Note: the PDK is modified. The flow below ran on IHP SG13G2 with a modified .lib file, in which the cells' delays, pin capacitances and power were randomly rescaled. The results are therefore not those of the original IHP SG13G2. The other PDK files (.lef, .gds, wire RC) are unchanged.

`config.mk`:
```
export PLATFORM = ihp-sg13g2
export DESIGN_NAME = video_timing_gen_flat
export DESIGN_NICKNAME = d
export VERILOG_FILES = /design/src/rtl/video_timing_gen_if.sv /design/src/rtl/video_timing_gen.sv /design/src/flat_wrapper.sv
export SDC_FILE = /design/constraint.sdc
export NUM_CORES = 1
export LEC_CHECK = 0
export BUFFER_PORTS_ARGS = -buffer_cell sg13g2_buf_2
export CAP_MARGIN = 20
export CORE_ASPECT_RATIO = 0.7
export CORE_UTILIZATION = 49
export CTS_BUF_LIST = sg13g2_buf_4 sg13g2_buf_8 sg13g2_buf_16
export CTS_CLUSTER_DIAMETER = 100
export DETAILED_ROUTE_END_ITERATION = 8
export LIB_FILES = /design/modified/sg13g2_stdcell_typ_1p20V_25C.lib
export PLACE_DENSITY_LB_ADDON = 0.08
export SETUP_SLACK_MARGIN = 0.3
export SYNTH_ARGS = -nofsm -noshare
export SYNTH_HDL_FRONTEND = slang
export SYNTH_SLANG_ARGS = --single-unit
```
`constraint.sdc`:
```
create_clock -name CLK -period 1.84 [get_ports CLK]
set_clock_uncertainty 0.2 [all_clocks]
set_input_delay 0.184 -clock CLK [delete_from_list [all_inputs] [get_ports CLK]]
set_output_delay 0.184 -clock CLK [all_outputs]
set_load 0.1 [all_outputs]
```
`src/rtl/video_timing_gen_if.sv`:
```
// Raster timing bundle: run request in, sync/enable/coordinate/strobe outputs back.
// The generator connects through the master modport and the consumer through the slave modport.
interface video_timing_gen_if #(
  parameter int CNT_WIDTH = 12
);
  logic                 iEN;
  logic                 oHS;
  logic                 oVS;
  logic                 oDE;
  logic [CNT_WIDTH-1:0] oX;
  logic [CNT_WIDTH-1:0] oY;
  logic                 oFRAME_START;
  logic                 oLINE_START;
  logic                 oBUSY;
  logic [15:0]          oFRAME_CNT;

  modport master (
    input  iEN,
    output oHS, oVS, oDE, oX, oY, oFRAME_START, oLINE_START, oBUSY, oFRAME_CNT
  );

  modport slave (
    output iEN,
    input  oHS, oVS, oDE, oX, oY, oFRAME_START, oLINE_START, oBUSY, oFRAME_CNT
  );
endinterface

```
`src/rtl/video_timing_gen.sv`:
```
// Frame-aligned raster timing generator: h/v counters, registered HS/VS/DE, coordinates and strobes.
// Optional frame counter is built only when VIDEO_TIMING_FRAME_CNT_EN is defined.
module video_timing_gen #(
  parameter int H_ACTIVE  = 640,
  parameter int H_FP      = 16,
  parameter int H_SYNC    = 96,
  parameter int H_BP      = 48,
  parameter int V_ACTIVE  = 480,
  parameter int V_FP      = 10,
  parameter int V_SYNC    = 2,
  parameter int V_BP      = 33,
  parameter int HS_POL    = 0,
  parameter int VS_POL    = 0,
  parameter int CNT_WIDTH = 12
) (
  input  logic               CLK,
  input  logic               RST_N,
  video_timing_gen_if.master vid
);

  localparam int H_TOTAL = H_ACTIVE + H_FP + H_SYNC + H_BP;
  localparam int V_TOTAL = V_ACTIVE + V_FP + V_SYNC + V_BP;

  localparam logic [CNT_WIDTH-1:0] C_ZERO   = {CNT_WIDTH{1'b0}};
  localparam logic [CNT_WIDTH-1:0] C_ONE    = CNT_WIDTH'(1);
  localparam logic [CNT_WIDTH-1:0] H_LAST   = CNT_WIDTH'(H_TOTAL - 1);
  localparam logic [CNT_WIDTH-1:0] V_LAST   = CNT_WIDTH'(V_TOTAL - 1);
  localparam logic [CNT_WIDTH-1:0] H_ACT    = CNT_WIDTH'(H_ACTIVE);
  localparam logic [CNT_WIDTH-1:0] V_ACT    = CNT_WIDTH'(V_ACTIVE);
  localparam logic [CNT_WIDTH-1:0] HS_BEG   = CNT_WIDTH'(H_ACTIVE + H_FP);
  localparam logic [CNT_WIDTH-1:0] HS_END   = CNT_WIDTH'(H_ACTIVE + H_FP + H_SYNC);
  localparam logic [CNT_WIDTH-1:0] VS_BEG   = CNT_WIDTH'(V_ACTIVE + V_FP);
  localparam logic [CNT_WIDTH-1:0] VS_END   = CNT_WIDTH'(V_ACTIVE + V_FP + V_SYNC);
  localparam logic                 HS_ON    = (HS_POL != 0);
  localparam logic                 VS_ON    = (VS_POL != 0);

  typedef enum logic [0:0] {
    ST_IDLE = 1'b0,
    ST_RUN  = 1'b1
  } state_t;

  state_t               r_state;
  state_t               w_state_nxt;
  logic [CNT_WIDTH-1:0] r_hcnt;
  logic [CNT_WIDTH-1:0] r_vcnt;
  logic [CNT_WIDTH-1:0] w_hcnt_nxt;
  logic [CNT_WIDTH-1:0] w_vcnt_nxt;

  logic                 w_run;
  logic                 w_de;
  logic                 w_hs_act;
  logic                 w_vs_act;
  logic                 w_fs;
  logic                 w_ls;

  logic                 r_hs;
  logic                 r_vs;
  logic                 r_de;
  logic [CNT_WIDTH-1:0] r_x;
  logic [CNT_WIDTH-1:0] r_y;
  logic                 r_fs;
  logic                 r_ls;
  logic                 r_busy;

  // State and raster counter registers
  always_ff @(posedge CLK or negedge RST_N) begin
    if (!RST_N) begin
      r_state <= ST_IDLE;
      r_hcnt  <= C_ZERO;
      r_vcnt  <= C_ZERO;
    end else begin
      r_state <= w_state_nxt;
      r_hcnt  <= w_hcnt_nxt;
      r_vcnt  <= w_vcnt_nxt;
    end
  end

  // Next state and counter advance; iEN is only honoured at the final pixel of a frame
  always_comb begin
    w_state_nxt = r_state;
    w_hcnt_nxt  = r_hcnt;
    w_vcnt_nxt  = r_vcnt;
    case (r_state)
      ST_IDLE: begin
        w_hcnt_nxt = C_ZERO;
        w_vcnt_nxt = C_ZERO;
        if (vid.iEN) begin
          w_state_nxt = ST_RUN;
        end else begin
          w_state_nxt = ST_IDLE;
        end
      end
      ST_RUN: begin
        if (r_hcnt == H_LAST) begin
          w_hcnt_nxt = C_ZERO;
          if (r_vcnt == V_LAST) begin
            w_vcnt_nxt  = C_ZERO;
            w_state_nxt = vid.iEN ? ST_RUN : ST_IDLE;
          end else begin
            w_vcnt_nxt = r_vcnt + C_ONE;
          end
        end else begin
          w_hcnt_nxt = r_hcnt + C_ONE;
        end
      end
      default: begin
        w_state_nxt = ST_IDLE;
        w_hcnt_nxt  = C_ZERO;
        w_vcnt_nxt  = C_ZERO;
      end
    endcase
  end

  assign w_run    = (r_state == ST_RUN);
  assign w_de     = w_run && (r_hcnt < H_ACT) && (r_vcnt < V_ACT);
  assign w_hs_act = w_run && (r_hcnt >= HS_BEG) && (r_hcnt < HS_END);
  assign w_vs_act = w_run && (r_vcnt >= VS_BEG) && (r_vcnt < VS_END);
  assign w_fs     = w_run && (r_hcnt == C_ZERO) && (r_vcnt == C_ZERO);
  assign w_ls     = w_run && (r_hcnt == C_ZERO);

  // Output stage: one-clock registered copy of the counter decode
  always_ff @(posedge CLK or negedge RST_N) begin
    if (!RST_N) begin
      r_hs   <= ~HS_ON;
      r_vs   <= ~VS_ON;
      r_de   <= 1'b0;
      r_x    <= C_ZERO;
      r_y    <= C_ZERO;
      r_fs   <= 1'b0;
      r_ls   <= 1'b0;
      r_busy <= 1'b0;
    end else begin
      r_hs   <= w_hs_act ? HS_ON : ~HS_ON;
      r_vs   <= w_vs_act ? VS_ON : ~VS_ON;
      r_de   <= w_de;
      r_x    <= w_run ? r_hcnt : C_ZERO;
      r_y    <= w_run ? r_vcnt : C_ZERO;
      r_fs   <= w_fs;
      r_ls   <= w_ls;
      r_busy <= w_run;
    end
  end

  assign vid.oHS          = r_hs;
  assign vid.oVS          = r_vs;
  assign vid.oDE          = r_de;
  assign vid.oX           = r_x;
  assign vid.oY           = r_y;
  assign vid.oFRAME_START = r_fs;
  assign vid.oLINE_START  = r_ls;
  assign vid.oBUSY        = r_busy;

`ifdef VIDEO_TIMING_FRAME_CNT_EN
  logic [15:0] r_frame_cnt;

  // Frames started since reset; steps on the same edge that raises oFRAME_START
  always_ff @(posedge CLK or negedge RST_N) begin
    if (!RST_N) begin
      r_frame_cnt <= 16'h0000;
    end else if (w_fs) begin
      r_frame_cnt <= r_frame_cnt + 16'h0001;
    end
  end

  assign vid.oFRAME_CNT = r_frame_cnt;
`else
  assign vid.oFRAME_CNT = 16'h0000;
`endif

endmodule

```
`src/flat_wrapper.sv`:
```
// flat-port wrapper written by rule: the top's interface ports become plain ports
module video_timing_gen_flat 
#(
  parameter int H_ACTIVE  = 640,
  parameter int H_FP      = 16,
  parameter int H_SYNC    = 96,
  parameter int H_BP      = 48,
  parameter int V_ACTIVE  = 480,
  parameter int V_FP      = 10,
  parameter int V_SYNC    = 2,
  parameter int V_BP      = 33,
  parameter int HS_POL    = 0,
  parameter int VS_POL    = 0,
  parameter int CNT_WIDTH = 12
)
  (CLK, RST_N, vid_iEN, vid_oHS, vid_oVS, vid_oDE, vid_oX, vid_oY, vid_oFRAME_START, vid_oLINE_START, vid_oBUSY, vid_oFRAME_CNT);
  video_timing_gen_if #(.CNT_WIDTH(CNT_WIDTH)) vid_i ();
  input  logic CLK;
  input  logic RST_N;
  input wire logic [$bits(vid_i.iEN)-1:0] vid_iEN;
  output wire logic [$bits(vid_i.oHS)-1:0] vid_oHS;
  output wire logic [$bits(vid_i.oVS)-1:0] vid_oVS;
  output wire logic [$bits(vid_i.oDE)-1:0] vid_oDE;
  output wire logic [$bits(vid_i.oX)-1:0] vid_oX;
  output wire logic [$bits(vid_i.oY)-1:0] vid_oY;
  output wire logic [$bits(vid_i.oFRAME_START)-1:0] vid_oFRAME_START;
  output wire logic [$bits(vid_i.oLINE_START)-1:0] vid_oLINE_START;
  output wire logic [$bits(vid_i.oBUSY)-1:0] vid_oBUSY;
  output wire logic [$bits(vid_i.oFRAME_CNT)-1:0] vid_oFRAME_CNT;
  assign vid_i.iEN = vid_iEN;
  assign vid_oHS = vid_i.oHS;
  assign vid_oVS = vid_i.oVS;
  assign vid_oDE = vid_i.oDE;
  assign vid_oX = vid_i.oX;
  assign vid_oY = vid_i.oY;
  assign vid_oFRAME_START = vid_i.oFRAME_START;
  assign vid_oLINE_START = vid_i.oLINE_START;
  assign vid_oBUSY = vid_i.oBUSY;
  assign vid_oFRAME_CNT = vid_i.oFRAME_CNT;
  video_timing_gen #(.H_ACTIVE(H_ACTIVE), .H_FP(H_FP), .H_SYNC(H_SYNC), .H_BP(H_BP), .V_ACTIVE(V_ACTIVE), .V_FP(V_FP), .V_SYNC(V_SYNC), .V_BP(V_BP), .HS_POL(HS_POL), .VS_POL(VS_POL), .CNT_WIDTH(CNT_WIDTH)) u_core (.CLK(CLK), .RST_N(RST_N), .vid(vid_i));
endmodule
```
`ihp-sg13g2_excerpts/config.mk`:
```
# From ihp-sg13g2/config.mk (excerpt)
# The design's config.mk overrides what is set with ?=.
export DONT_USE_CELLS += \
sg13g2_lgcp_1 \
sg13g2_sighold \
sg13g2_slgcp_1 \
sg13g2_dfrbp_2
export MIN_ROUTING_LAYER    ?= Metal2
export MAX_ROUTING_LAYER    ?= Metal5
```
`ihp-sg13g2_excerpts/tech.lef`:
```
# From ihp-sg13g2/lef/sg13g2_tech.lef (excerpt)
LAYER Metal2
  TYPE ROUTING ;
  DIRECTION VERTICAL ;
  PITCH 0.48 ;
  WIDTH 0.20 ;
END Metal2
LAYER Metal3
  TYPE ROUTING ;
  DIRECTION HORIZONTAL ;
  PITCH 0.42 ;
  WIDTH 0.20 ;
END Metal3
LAYER Metal4
  TYPE ROUTING ;
  DIRECTION VERTICAL ;
  PITCH 0.48 ;
  WIDTH 0.20 ;
END Metal4
LAYER Metal5
  TYPE ROUTING ;
  DIRECTION HORIZONTAL ;
  PITCH 0.42 ;
  WIDTH 0.20 ;
END Metal5
# From ihp-sg13g2/lef/sg13g2_stdcell.lef (excerpt)
SITE CoreSite
  CLASS CORE ;
  SIZE 0.48 BY 3.78 ;
END CoreSite
```
`ihp-sg13g2_excerpts/setRC.tcl`:
```
# From ihp-sg13g2/setRC.tcl (excerpt)
# kohm/um and pF/um, for estimates until the routed wires are extracted.
set_layer_rc -layer Metal2 -resistance 2.53519E-03 -capacitance 1.69121E-04
set_layer_rc -layer Metal3 -resistance 1.54329E-03 -capacitance 1.82832E-04
set_layer_rc -layer Metal4 -resistance 6.31424E-04 -capacitance 1.66454E-04
set_layer_rc -layer Metal5 -resistance 6.84051E-04 -capacitance 8.57431E-05
set_wire_rc -signal -resistance 2.07259E-03 -capacitance 1.73072E-04
set_wire_rc -clock -resistance 2.48603E-03 -capacitance 1.44812E-04
```
`ihp-sg13g2_excerpts/modified/cells.lib`:
```
/* modified .lib (not the original values) */
/* Excerpt of the modified library that the flow read. Cells: for some kinds of gate, the type with
   the most instances after synthesis of run 1. Some cells of the worst setup path after synthesis
   of run 1 are included. Some of that path's arcs have their delay table, with only the index
   points near the path's slews and loads. Where several tables fit an arc's edges, the slowest sets
   its delay; tables that set no delay on this path are left out. The other tables are samples, cut
   to their first index points. Everything else is left out. */
/* /design/modified/sg13g2_stdcell_typ_1p20V_25C.lib (modified) */
library (sg13g2_stdcell_typ_1p20V_25C) {
  delay_model : table_lookup;
  capacitive_load_unit (1,pf);
  leakage_power_unit : "1pW";
  time_unit : "1ns";
  voltage_unit : "1V";
  nom_voltage : 1.2;
  power_lut_template (POWER_7x7ds1) {
    variable_1 : input_transition_time;
    variable_2 : total_output_net_capacitance;
  }
  lu_table_template (TIMING_DELAY_7x7ds1) {
    variable_1 : input_net_transition;
    variable_2 : total_output_net_capacitance;
  }
  power_lut_template (passive_POWER_7x1ds1) {
    variable_1 : input_transition_time;
  }
  cell (sg13g2_a21o_1) {
    area : 12.7008;
    cell_leakage_power : 239.027;
    pin (X) {
      direction : "output";
      function : "((A1*A2)+B1)";
      timing () {
        related_pin : "B1";
        timing_sense : positive_unate;
        timing_type : combinational;
        when : "(A1 * !A2)";
        cell_rise (TIMING_DELAY_7x7ds1) {
          index_1 ("0.0186, 0.0966");
          index_2 ("0.001, 0.0234");
          values ( \
            "0.0761672, 0.171622", \
            "0.125206, 0.222908" \
          );
        }
      }
    }
    pin (A1) {
      direction : "input";
      capacitance : 0.00225559;
    }
    pin (A2) {
      direction : "input";
      capacitance : 0.00233009;
    }
    pin (B1) {
      direction : "input";
      capacitance : 0.00218425;
    }
  }
  cell (sg13g2_and2_1) {
    area : 9.072;
    cell_leakage_power : 114.216;
    pin (X) {
      direction : "output";
      function : "(A*B)";
    }
    pin (A) {
      direction : "input";
      capacitance : 0.00259341;
    }
    pin (B) {
      direction : "input";
      capacitance : 0.00258684;
    }
  }
  cell (sg13g2_and4_1) {
    area : 14.5152;
    pin (X) {
      direction : "output";
      function : "(A*B*C*D)";
      timing () {
        related_pin : "C";
        timing_sense : positive_unate;
        timing_type : combinational;
        cell_rise (TIMING_DELAY_7x7ds1) {
          index_1 ("0.0966, 0.174, 0.3294");
          index_2 ("0.001, 0.0234, 0.039");
          values ( \
            "0.173824, 0.262338, 0.310504", \
            "0.196695, 0.286426, 0.334722", \
            "0.232703, 0.325781, 0.374451" \
          );
        }
      }
    }
    pin (A) {
      direction : "input";
      capacitance : 0.00241717;
    }
    pin (B) {
      direction : "input";
      capacitance : 0.00254571;
    }
    pin (C) {
      direction : "input";
      capacitance : 0.00254101;
    }
    pin (D) {
      direction : "input";
      capacitance : 0.00254913;
    }
  }
  cell (sg13g2_buf_1) {
    area : 7.2576;
    cell_leakage_power : 84.9441;
    pin (X) {
      direction : "output";
      function : "A";
    }
    pin (A) {
      direction : "input";
      capacitance : 0.00251236;
    }
  }
  cell (sg13g2_buf_4) {
    area : 14.5152;
    pin (X) {
      direction : "output";
      function : "A";
      timing () {
        related_pin : "A";
        timing_sense : positive_unate;
        timing_type : combinational;
        cell_fall (TIMING_DELAY_7x7ds1) {
          index_1 ("0.0186, 0.0966");
          index_2 ("0.001, 0.0936");
          values ( \
            "0.0949158, 0.192502", \
            "0.151765, 0.250884" \
          );
        }
      }
    }
    pin (A) {
      direction : "input";
      capacitance : 0.00410939;
    }
  }
  cell (sg13g2_dfrbpq_1) {
    area : 48.9888;
    cell_leakage_power : 796.405;
    pin (Q) {
      direction : "output";
      function : "IQ";
      timing () {
        related_pin : "CLK";
        timing_sense : non_unate;
        timing_type : rising_edge;
        cell_rise (TIMING_DELAY_7x7ds1) {
          index_1 ("0.0186, 0.0966");
          index_2 ("0.001, 0.0234");
          values ( \
            "0.159438, 0.225987", \
            "0.197761, 0.264896" \
          );
        }
      }
    }
    pin (CLK) {
      direction : "input";
      capacitance : 0.00288047;
      internal_power () {
        rise_power (passive_POWER_7x1ds1) {
          index_1 ("0.0186, 0.0966");
          values ( \
            "0.00994212, 0.00959445" \
          );
        }
      }
    }
    pin (D) {
      direction : "input";
      capacitance : 0.0014764;
    }
    pin (RESET_B) {
      direction : "input";
      capacitance : 0.00529013;
    }
    ff (IQ,IQN) {
      clear : "RESET_B'";
      clocked_on : "CLK";
      next_state : "D";
    }
  }
  cell (sg13g2_inv_1) {
    area : 5.4432;
    cell_leakage_power : 49.7725;
    pin (Y) {
      direction : "output";
      function : "!(A)";
      timing () {
        related_pin : "A";
        timing_sense : negative_unate;
        timing_type : combinational;
        cell_rise (TIMING_DELAY_7x7ds1) {
          index_1 ("0.0186, 0.0966");
          index_2 ("0.001, 0.0234");
          values ( \
            "0.0242663, 0.100178", \
            "0.0470034, 0.150307" \
          );
        }
      }
    }
    pin (A) {
      direction : "input";
      capacitance : 0.00341227;
    }
  }
  cell (sg13g2_mux2_1) {
    area : 18.144;
    cell_leakage_power : 243.876;
    pin (X) {
      direction : "output";
      function : "(!S*A0)+(S*A1)";
      timing () {
        related_pin : "A0";
        timing_sense : positive_unate;
        timing_type : combinational;
        cell_rise (TIMING_DELAY_7x7ds1) {
          index_1 ("0.0186, 0.0966, 0.174");
          index_2 ("0.001, 0.0234");
          values ( \
            "0.0902045, 0.170837", \
            "0.130753, 0.211765", \
            "0.158346, 0.240378" \
          );
        }
      }
    }
    pin (A0) {
      direction : "input";
      capacitance : 0.00289177;
    }
    pin (A1) {
      direction : "input";
      capacitance : 0.00299999;
    }
    pin (S) {
      direction : "input";
      capacitance : 0.00525232;
    }
  }
  cell (sg13g2_nand2_1) {
    area : 7.2576;
    cell_leakage_power : 100.745;
    pin (Y) {
      direction : "output";
      function : "!(A*B)";
    }
    pin (A) {
      direction : "input";
      capacitance : 0.00242418;
    }
    pin (B) {
      direction : "input";
      capacitance : 0.00250162;
    }
  }
  cell (sg13g2_nand4_1) {
    area : 10.8864;
    pin (Y) {
      direction : "output";
      function : "!(A*B*C*D)";
      timing () {
        related_pin : "D";
        timing_sense : negative_unate;
        timing_type : combinational;
        cell_fall (TIMING_DELAY_7x7ds1) {
          index_1 ("0.0966, 0.174");
          index_2 ("0.001, 0.0234, 0.039");
          values ( \
            "0.146872, 0.39148, 0.557408", \
            "0.170775, 0.423139, 0.589793" \
          );
        }
      }
    }
    pin (A) {
      direction : "input";
      capacitance : 0.00241167;
    }
    pin (B) {
      direction : "input";
      capacitance : 0.00252869;
    }
    pin (C) {
      direction : "input";
      capacitance : 0.00254442;
    }
    pin (D) {
      direction : "input";
      capacitance : 0.00251945;
    }
  }
  cell (sg13g2_nor2_1) {
    area : 7.2576;
    cell_leakage_power : 107.801;
    pin (Y) {
      direction : "output";
      function : "!(A+B)";
      timing () {
        related_pin : "A";
        timing_sense : negative_unate;
        timing_type : combinational;
        cell_rise (TIMING_DELAY_7x7ds1) {
          index_1 ("0.0186, 0.0966");
          index_2 ("0.001, 0.0234");
          values ( \
            "0.0331388, 0.136604", \
            "0.0518324, 0.161192" \
          );
        }
      }
      internal_power () {
        related_pin : "B";
        rise_power (POWER_7x7ds1) {
          index_1 ("0.0186, 0.0966, 0.174");
          index_2 ("0.001, 0.0234, 0.039");
          values ( \
            "0.00208262, 0.00247215, 0.00247449", \
            "0.00200484, 0.002236, 0.00226911", \
            "0.00214851, 0.00221537, 0.00223312" \
          );
        }
      }
    }
    pin (A) {
      direction : "input";
      capacitance : 0.00346638;
    }
    pin (B) {
      direction : "input";
      capacitance : 0.00332773;
    }
  }
  cell (sg13g2_o21ai_1) {
    area : 9.072;
    cell_leakage_power : 131.706;
    pin (Y) {
      direction : "output";
      function : "!((A1+A2)*B1)";
      timing () {
        related_pin : "A1";
        timing_sense : negative_unate;
        timing_type : combinational;
        cell_rise (TIMING_DELAY_7x7ds1) {
          index_1 ("0.0186, 0.0966, 0.174");
          index_2 ("0.001, 0.0234");
          values ( \
            "0.0915729, 0.306369", \
            "0.130627, 0.350764", \
            "0.156021, 0.388758" \
          );
        }
      }
    }
    pin (A1) {
      direction : "input";
      capacitance : 0.00316926;
    }
    pin (A2) {
      direction : "input";
      capacitance : 0.00314016;
    }
    pin (B1) {
      direction : "input";
      capacitance : 0.00301705;
    }
  }
  cell (sg13g2_or2_1) {
    area : 9.072;
    pin (X) {
      direction : "output";
      function : "(A+B)";
      timing () {
        related_pin : "B";
        timing_sense : positive_unate;
        timing_type : combinational;
        cell_fall (TIMING_DELAY_7x7ds1) {
          index_1 ("0.174, 0.3294");
          index_2 ("0.001, 0.0234, 0.039");
          values ( \
            "0.196903, 0.290926, 0.341905", \
            "0.243197, 0.341446, 0.392735" \
          );
        }
      }
    }
    pin (A) {
      direction : "input";
      capacitance : 0.00271563;
    }
    pin (B) {
      direction : "input";
      capacitance : 0.00252683;
    }
  }
  cell (sg13g2_or4_1) {
    area : 14.5152;
    cell_leakage_power : 114.18;
    pin (X) {
      direction : "output";
      function : "(A+B+C+D)";
    }
    pin (A) {
      direction : "input";
      capacitance : 0.00284664;
    }
    pin (B) {
      direction : "input";
      capacitance : 0.00274687;
    }
    pin (C) {
      direction : "input";
      capacitance : 0.00271083;
    }
    pin (D) {
      direction : "input";
      capacitance : 0.00262052;
    }
  }
  cell (sg13g2_tielo) {
    area : 7.2576;
    cell_leakage_power : 65.3682;
    pin (L_LO) {
      direction : "output";
      function : "0";
    }
  }
  cell (sg13g2_xnor2_1) {
    area : 14.5152;
    cell_leakage_power : 231.773;
    pin (Y) {
      direction : "output";
      function : "!(A^B)";
      timing () {
        related_pin : "A";
        timing_sense : non_unate;
        timing_type : combinational;
        cell_rise (TIMING_DELAY_7x7ds1) {
          index_1 ("0.0186, 0.0966, 0.174");
          index_2 ("0.001, 0.0234, 0.039");
          values ( \
            "0.0565719, 0.193872, 0.287401", \
            "0.0852153, 0.227326, 0.321234", \
            "0.103009, 0.256222, 0.350941" \
          );
        }
      }
      internal_power () {
        related_pin : "B";
        rise_power (POWER_7x7ds1) {
          index_1 ("0.0186, 0.0966, 0.174");
          index_2 ("0.001, 0.0234");
          values ( \
            "0.00811375, 0.00808003", \
            "0.00776982, 0.00793062", \
            "0.00777551, 0.00794484" \
          );
        }
      }
    }
    pin (A) {
      direction : "input";
      capacitance : 0.0053407;
    }
    pin (B) {
      direction : "input";
      capacitance : 0.00483389;
    }
  }
}
```
# results with the modified .lib
# Word level (Yosys, flattened, before mapping)
# Cells that the tools add are included.
[totals] reg_bits=55 in_bits=3 output_inout_bits=46
[op_classes] addsub=2 order_cmp=6 eq_ne=3 n_mux=13 bitwise_logic=1 reduce_logical=10
[op_table] op="12-bit two-way mux" n=5
[op_table] op="12-bit case mux with 2 select lines" n=2
[op_table] op="12-bit by 1-bit adder with 12-bit output (second input constant)" n=2
[op_table] op="12-bit by 10-bit == test with 1-bit output (second input constant)" n=2
[op_table] op="12-bit zero test" n=2
[op_table] op="12-bit by 10-bit less-than comparator with 1-bit output (second input constant)" n=2
[op_table] op="12-bit by 9-bit less-than comparator with 1-bit output (second input constant)" n=2
[op_table] op="12-bit by 10-bit >= comparator with 1-bit output (second input constant)" n=1
[op_table] op="12-bit by 9-bit >= comparator with 1-bit output (second input constant)" n=1
[op_table] op="1-bit logical AND" n=8
[op_table] op="1-bit two-way mux" n=5
[op_table] op="2-bit != test (second input constant)" n=1
[op_table] op="1-bit case mux with 2 select lines" n=1
[op_table] op="1-bit inverter" n=1

# Logic depth before layout (Yosys ltp)
# Gate-level depths: netlist of run 1.
[logic_depth] depth_word=4 depth_mapped=7 mapped_depth_nobuf=5

# Worst setup path after synthesis of run 1
# OpenSTA, ideal clock, no wires.
[synth_timing] kind="register to register" from="register u_core.r_hcnt[0]" to="register u_core.r_vcnt[9]" t_arrival_ns=1.479 required_ns=1.517 path_slack_ns=0.039 stages_incl_launch_ff=8 n_path_buf=2 period_less_slack_ns=1.801 cell_sequence="dfrbpq_1 nand4_1 or2_1 buf_4 o21ai_1 buf_2 and4_1 a21o_1"
[synth_via] elab_chain_len=2
[synth_lines] item="from (decl)" line="video_timing_gen.sv:44" rtl="logic [CNT_WIDTH-1:0] r_hcnt;"
[synth_lines] item="from (signal assigned)" line="video_timing_gen.sv:73" rtl="r_hcnt <= w_hcnt_nxt;"
[synth_lines] item="12-bit by 10-bit == test with 1-bit output" line="video_timing_gen.sv:94" rtl="if (r_hcnt == H_LAST) begin"
[synth_lines] item="2-bit != test (no source line)"
[synth_lines] item="to (signal assigned)" line="video_timing_gen.sv:74" rtl="r_vcnt <= w_vcnt_nxt;"
[synth_lines] item="to (decl)" line="video_timing_gen.sv:45" rtl="logic [CNT_WIDTH-1:0] r_vcnt;"
# Every way passes these cells.
# A chain may end at the register's enable or synchronous reset.

# Worst setup path in the final report of run 1
[layout_timing] from="register u_core.r_hcnt[0]" to="register u_core.r_vcnt[4]"
# Same word-level chain as after synthesis.

# The excerpt's cells in the synthesized netlist of run 1
[synth_cell_usage] cell_type="dfrbpq_1" n=55 total_area_um2=2694.4
[synth_cell_usage] cell_type="nor2_1" n=36 total_area_um2=261.3
[synth_cell_usage] cell_type="and2_1" n=19 total_area_um2=172.4
[synth_cell_usage] cell_type="buf_1" n=19 total_area_um2=137.9
[synth_cell_usage] cell_type="xnor2_1" n=12 total_area_um2=174.2
[synth_cell_usage] cell_type="inv_1" n=12 total_area_um2=65.3
[synth_cell_usage] cell_type="nand2_1" n=9 total_area_um2=65.3
[synth_cell_usage] cell_type="o21ai_1" n=8 total_area_um2=72.6
[synth_cell_usage] cell_type="nand4_1" n=4 total_area_um2=43.5
[synth_cell_usage] cell_type="and4_1" n=3 total_area_um2=43.5
[synth_cell_usage] cell_type="buf_4" n=3 total_area_um2=43.5
[synth_cell_usage] cell_type="a21o_1" n=3 total_area_um2=38.1
[synth_cell_usage] cell_type="or4_1" n=2 total_area_um2=29.0
[synth_cell_usage] cell_type="or2_1" n=2 total_area_um2=18.1
[synth_cell_usage] cell_type="mux2_1" n=1 total_area_um2=18.1
[synth_cell_usage] cell_type="tielo" n=1 total_area_um2=7.3
[synth_cell_usage] cell_type="types not in the excerpt (12)" n=38 total_area_um2=404.6
[synth_cell_usage] cell_type="total" n=227 total_area_um2=4289.2

# Worst setup path after synthesis of run 1, arc by arc
# OpenSTA, ideal clock, no wires.
[synth_launch] kind="register to register" launch_clk_at_ns=0.0000
[synth_path_arcs] cell_type="dfrbpq_1" pins="CLK -> Q" edges="rise -> rise" input_transition_ns=0.0000 fanout=7 load_pF=0.0215 cell_delay_ns=0.2110 out_arrival_ns=0.2110
[synth_path_arcs] cell_type="nand4_1" pins="D -> Y" edges="rise -> fall" input_transition_ns=0.0977 fanout=4 load_pF=0.0140 cell_delay_ns=0.2890 out_arrival_ns=0.5001
[synth_path_arcs] cell_type="or2_1" pins="B -> X" edges="fall -> fall" input_transition_ns=0.2556 fanout=1 load_pF=0.0039 cell_delay_ns=0.2338 out_arrival_ns=0.7339
[synth_path_arcs] cell_type="buf_4" pins="A -> X" edges="fall -> fall" input_transition_ns=0.0533 fanout=7 load_pF=0.0231 cell_delay_ns=0.1436 out_arrival_ns=0.8775
[synth_path_arcs] cell_type="o21ai_1" pins="A1 -> Y" edges="fall -> rise" input_transition_ns=0.0509 fanout=1 load_pF=0.0030 cell_delay_ns=0.1267 out_arrival_ns=1.0042
[synth_path_arcs] cell_type="buf_2" pins="A -> X" edges="rise -> rise" input_transition_ns=0.0968 fanout=9 load_pF=0.0268 cell_delay_ns=0.2034 out_arrival_ns=1.2076
[synth_path_arcs] cell_type="and4_1" pins="C -> X" edges="rise -> rise" input_transition_ns=0.1020 fanout=1 load_pF=0.0022 cell_delay_ns=0.1803 out_arrival_ns=1.3879
[synth_path_arcs] cell_type="a21o_1" pins="B1 -> X" edges="rise -> rise" input_transition_ns=0.0386 fanout=1 load_pF=0.0015 cell_delay_ns=0.0907 out_arrival_ns=1.4786
[synth_path_end] t_arrival_ns=1.4786 required_ns=1.5174 path_slack_ns=0.0388

# results with the modified .lib
==> impl_metrics.ini, run 1 <==
[synth]
syn_area_um2 = 4290
ys_seq_elements = 55
yosys_warnings = 1
synth_top_flop_cell = dfrbpq_1
syn_avg_cell_area_um2 = 18.9
netlist_instances = 227
yosysSeqAreaShare_pct = 62.8
yosysUniqueCellTypes = 28

[setup_path]
arrival_ns = 1.72
path_max_fanout = 6
slowest_stage = or2_1
rrSetupSlack_ns = 0.17
slowest_delay_ns = 0.24
path_depth = 6
crit_chain = nand4_1 > or2_1 > buf_8 > or2_2 > or3_1 > a21oi_1
crit_buf_inv = 1
r2r-end = u_core.r_vcnt[4]
critPathTopFamily = simple AND/OR/NAND/NOR gates
critPathCaptureType = flip-flop
critical_path_class = flip-flop to flip-flop
r2r-start = u_core.r_hcnt[0]
reg2reg_depth = 6
startpoint_type = flip-flop
crit_required_ns = 1.89

[clock_network]
cts_tree = built
htreeDepth = 3
clock_sinks = 55
cts_buffers = 9
root_buffer = buf_4
clock_path_buffers = 2
clock_latency_ns = 0.39
path_clk_slew_ns = 0.08

[die]
taps = 0
start_util_pct = 50.9
fp.dieW_um = 147
rows = 20
dieArea_um2 = 16600
num_io_pins = 49
core_area_um2 = 8420
die_height_um = 113

[power]
power_mw = 1.91
ir_drop_mv = 3.84
p_per_area_nw_per_um2 = 370
leakage_nw = 268

[sta]
relSlewSlack_pct = 86.8
postLayoutSetupSlackWorst_ns = 0.167
drv_fanout = 0
final_hold_viol_count = 0
period_share_pct = 90.9
finalSetupViolations = 0
tns_ns = 0
fmax_mhz = 598
grt_setup_unrepaired = true
min_period_ns = 1.67
tightest_slew_ns = 0.331
slew_viol_final = 0

[routing]
viasPerCell = 5.55
drc = 0
vias = 1727
routed_wl_um = 7240
postRouteAntennaNets = 0
drtIter0Drc = 47
wl_per_cell_um = 23.3
dr.pass1.iters = 4

[final_layout]
drive_above_1_share_pct = 22.8
multiInputGateArea_um2 = 1390
fillers = 429
area_growth_syn_to_layout_pct = 20.2
final_cells = 311
final_nets = 309
fin_area_um2 = 5160
num_antenna_cells = 0
regArea_um2 = 2700

[placement]
hpwl_um = 5370
pre_cts_ws_ns = 0.0587
placedInstanceArea_um2 = 4720
io_buffers = 32
gp_congestion = 0.504
dp_cells = 275

[hold_path]
hp-start = u_core.r_state
min_to = u_core.vid.oBUSY
hold_path_depth = 0
hold_class = flip-flop to flip-flop

[grt]
grt-ovfl-total = 0
grt_max_degree = 9
grt.total_usage_pct = 6.23
grt_pass1_vias = 1826
grt_first_pass_wirelength_um = 11500
antenna_found_initial = 0

[run_status]
status = finished clean

[flow_run]
drv_cap = 0
[placed cells by master, fill, tap and decap left out, drive strengths merged, types with 2 or more instances in the layout]
master / netlist / layout
or3: 2 / 2
o21ai: 8 / 8
xnor2: 12 / 12
nor4: 8 / 8
nor3: 8 / 8
a21o: 3 / 3
tielo: 1 / 16
dlygate4sd3: 0 / 2
and2: 19 / 19
nand2: 9 / 9
dfrbpq: 55 / 55
or4: 2 / 2
or2: 3 / 3
nand3: 8 / 8
inv: 12 / 19
nor2: 36 / 36
and4: 3 / 3
nand4: 4 / 4
and3: 2 / 2
a21oi: 2 / 2
buf: 23 / 83
xor2: 4 / 4
[cells by family (layout without fill, tap and decap cells)]
kind of cell,count (synthesis),in the layout,share of synthesized area [%]
AO/OA/AOI/OAI,14,14,3.26
XOR/XNOR,16,16,5.41
buffers and inverters,35,104,5.96
flip-flops,55,55,62.8
multiplexers,1,1,0.423
other,1,16,0.169
AND/OR/NAND/NOR,105,105,22.0
[cell type report]
class / instances / area share (%)
repair buffers: 76 / 13.8
flip-flops and latches: 55 / 52.4
clock buffers: 9 / 2.53
clock inverters: 7 / 0.739
tie cells: 16 / 2.25
multi-input cells: 136 / 27.0
inverters: 12 / 1.27
[how the worst max path moves through the flow]
stage | endpoint | start
after global routing | u_core.r_vcnt[9] | u_core.r_hcnt[0]
after global placement | u_core.r_vcnt[4] | u_core.r_hcnt[1]
after detailed placement | u_core.r_vcnt[4] | u_core.r_hcnt[1]
after CTS | u_core.r_vcnt[4] | u_core.r_hcnt[0]
final | u_core.r_vcnt[4] | u_core.r_hcnt[0]
after floorplan | u_core.r_vcnt[3] | u_core.r_hcnt[1]
[flip-flops by register name, indices dropped and copies added, names as in the netlist]
name and cells:
u_core.vid.oDE 1, u_core.vid.oFRAME_START 1, u_core.vid.oX 12, u_core.r_hcnt 12
u_core.vid.oHS 1, u_core.r_state 1, u_core.vid.oBUSY 1, u_core.r_vcnt 12
u_core.vid.oLINE_START 1, u_core.vid.oVS 1, u_core.vid.oY 12
[through the flow]
| step | utilization [%] | hold WS [ns] |
|---|---|---|
| global placement | 56.1 | 0.0580 |
| global route | 61.3 | 0.0842 |
| CTS | 59.9 | 0.0840 |
| floorplan | - | 0.0398 |
| finish | 61.3 | 0.0844 |
| detailed placement | 56.1 | 0.0597 |
[synth_stat cells (4+ instances only)]
cell | count | area [um2]
o21ai_1 | 8 | 72.6
nor4_1 | 8 | 87.1
nor2_1 | 36 | 261
xor2_1 | 4 | 58.1
nand3_1 | 8 | 72.6
inv_1 | 12 | 65.3
xnor2_1 | 12 | 174
buf_1 | 19 | 138
and2_1 | 19 | 172
nor3_1 | 8 | 72.6
dfrbpq_1 | 55 | 2690
nand2_1 | 9 | 65.3
nand4_1 | 4 | 43.5
[timing repair]
action / 4_1_cts / 5_1_grt
setup buffers: 11 / 7
hold buffers: 2 / 0
pin swaps: 7 / 8
hold endpoints to repair: 7 / 0
endpoints found under the setup margin: 15 / 20
resized for setup: 6 / 13
[worst reg2reg max path, delay by kind of cell, from the launching register on]
kind | cells | stage delay [ns]
flops | 1 | 0.22
simple gates | 4 | 0.84
buf+inv | 1 | 0.16
compound gates | 1 | 0.12
[per-layer routing]
layer   share of wire (%)  vias up  track usage (%)  routed length (um)
Metal1                  -      927                -                   -
Metal2                 47      784             13.8                3370
Metal3                 53       16             11.3                3820
Metal4               0.70        0                0                  51
Metal5                  0        -                0                   0
[power by group]
group	total (mW)	switching [mW]	internal, mW
logic	0.0898	0.0819	0.00792
registers	1.41	0	1.41
clock network	0.404	0.265	0.138
total	1.91	0.347	1.56
Power figures use the tool's default switching activity.
==> run 2: changes to the inputs <==
--- a/config.mk
+++ b/config.mk
@@ -13,7 +13,7 @@
 export CTS_CLUSTER_DIAMETER = 100
 export DETAILED_ROUTE_END_ITERATION = 8
 export LIB_FILES = /design/modified/sg13g2_stdcell_typ_1p20V_25C.lib
-export PLACE_DENSITY_LB_ADDON = 0.08
+export PLACE_DENSITY = 0.77
 export SETUP_SLACK_MARGIN = 0.3
 export SYNTH_ARGS = -nofsm -noshare
 export SYNTH_HDL_FRONTEND = slang
# results with the modified .lib
==> impl_metrics.ini, run 2 (synthesis results as in run 1) <==
[sta]
slew_viol_final = 0
tightest_slew_ns = 0.339
period_share_pct = 90.0
drv_fanout = 0
fmax_mhz = 604
tns_ns = 0
fin_hold_ws_ns = 0.0966
min_period_ns = 1.66
finalSetupViolations = 0
relSlewSlack_pct = 86.5
grt_setup_unrepaired = true
final_hold_viol_count = 0

[routing]
wl_metal4_um = 200
dr.pass1.iters = 4
postRouteAntennaNets = 0
drc = 0
vias = 1798
metal3WireLength_um = 3680
viasPerCell = 5.71
drt-metal2-wl_um = 3810
drtIter0Drc = 104
routed_wl_um = 7690
wl_per_cell_um = 24.4

[setup_path]
crit_required_ns = 1.92
r2r-start = u_core.r_hcnt[9]
r2r-end = u_core.r_vcnt[10]
critical_path.startpoint = u_core.r_hcnt[9]
critical_path_class = flip-flop to flip-flop
rrSetupSlack_ns = 0.18
arrival_ns = 1.73
critPathCaptureType = flip-flop
path_max_fanout = 4
startpoint_type = flip-flop
reg2reg_depth = 8

[hold_path]
hold_path_depth = 0
min_to = u_core.vid.oBUSY
hp-start = u_core.r_state
hold_class = flip-flop to flip-flop

[power]
power_mw = 1.90
internal_power_mw = 1.56
p_per_area_nw_per_um2 = 366
p_clk_share_pct = 20.7
combPwrFrac_pct = 4.7
ir_drop_mv = 6.13
leakage_nw = 262
power_frac_seq_pct = 74.6
switching_share_pct = 17.7
p_switching_mw = 0.336

[grt]
grt.total_usage_pct = 6.39
grt_pass1_vias = 1846
grt_max_degree = 9
antenna_found_initial = 0
grt_first_pass_wirelength_um = 11900
grt-ovfl-total = 0

[flow_run]
drv_cap = 0

[placement]
hpwl_um = 5430
placedInstanceArea_um2 = 4710
gp_congestion = 0.520
io_buffers = 32

[clock_network]
clock_path_buffers = 2
clock_sinks = 55
cts_buffers = 9
clock_latency_ns = 0.39
path_clk_slew_ns = 0.08
cts_tree = built
htreeDepth = 3
root_buffer = buf_4

[final_layout]
num_antenna_cells = 0
drive_above_1_share_pct = 25.7
fin_area_um2 = 5200
fillers = 440
area_growth_syn_to_layout_pct = 21.2
final_common_cell = buf_2
final_cell_mix = 44 x buf_2, 42 x dfrbpq_1, 35 x nor2_1
regArea_um2 = 2720
final_nets = 313
multiInputGateArea_um2 = 1400

[die]
die_height_um = 113
taps = 0
fp.dieW_um = 147
rows = 20
start_util_pct = 50.9
core_area_um2 = 8420
dieArea_um2 = 16600
num_io_pins = 49

[run_status]
status = finished clean
## run 2: power groups by stage
stage,registers [mW],logic [mW],clock network (mW)
global placement,1.45,0.0864,0
CTS,1.42,0.0888,0.405
finish,1.42,0.0900,0.393
detailed placement,1.45,0.0868,0
global route,1.41,0.0936,0.452
floorplan,1.45,0.0683,0
## run 2: through the flow
| stage | util (%) | setup slack [ns] | instances |
|---|---|---|---|
| floorplan | - | 0.0974 | 242 |
| global placement | 55.9 | 0.115 | 271 |
| detailed placement | 55.9 | 0.0690 | 271 |
| CTS | 60.4 | 0.250 | 308 |
| global route | 61.7 | 0.0501 | 315 |
| finish | 61.7 | 0.184 | 315 |
## run 2: worst max path at each step
stage | endpoint | slack [ns]
after floorplan | u_core.r_vcnt[3] | 0.1
after global placement | u_core.r_vcnt[9] | 0.11
after detailed placement | u_core.r_vcnt[3] | 0.07
after CTS | u_core.r_vcnt[9] | 0.25
after global routing | u_core.r_vcnt[10] | 0.05
final | u_core.r_vcnt[10] | 0.18
## run 2: cell type report
| cell class | count | area share [%] |
|---|---|---|
| Sequential cell | 55 | 52.3 |
| Multi-Input combinational cell | 136 | 26.9 |
| Timing Repair Buffer | 80 | 14.0 |
| Clock buffer | 9 | 2.51 |
| Tie cell | 16 | 2.23 |
| Inverter | 12 | 1.29 |
| Clock inverter | 7 | 0.733 |
## run 2: worst max-delay path: stages (launching register included)
cell	delay (ns)
dfrbpq_2	0.21
and2_1	0.10
nand3_1	0.23
buf_2	0.26
buf_2	0.16
buf_1	0.12
nor3_1	0.10
xnor2_1	0.12
nor2_1	0.04
## run 2: repair_timing
action / in CTS / in global routing
resized for setup: 11 / 14
endpoints found under the setup margin: 15 / 20
setup buffers: 19 / 7
hold buffers: 2 / 0
hold endpoints to repair: 5 / 0
pin swaps: 7 / 6
## run 2: per-layer routing
metal | up-vias | global-route usage [%] | part of all wire (%)
Metal5 | - | 0 | 0
Metal4 | 0 | 0 | 2.6
Metal3 | 48 | 10.8 | 48
Metal2 | 821 | 15.4 | 50
Metal1 | 929 | - | -
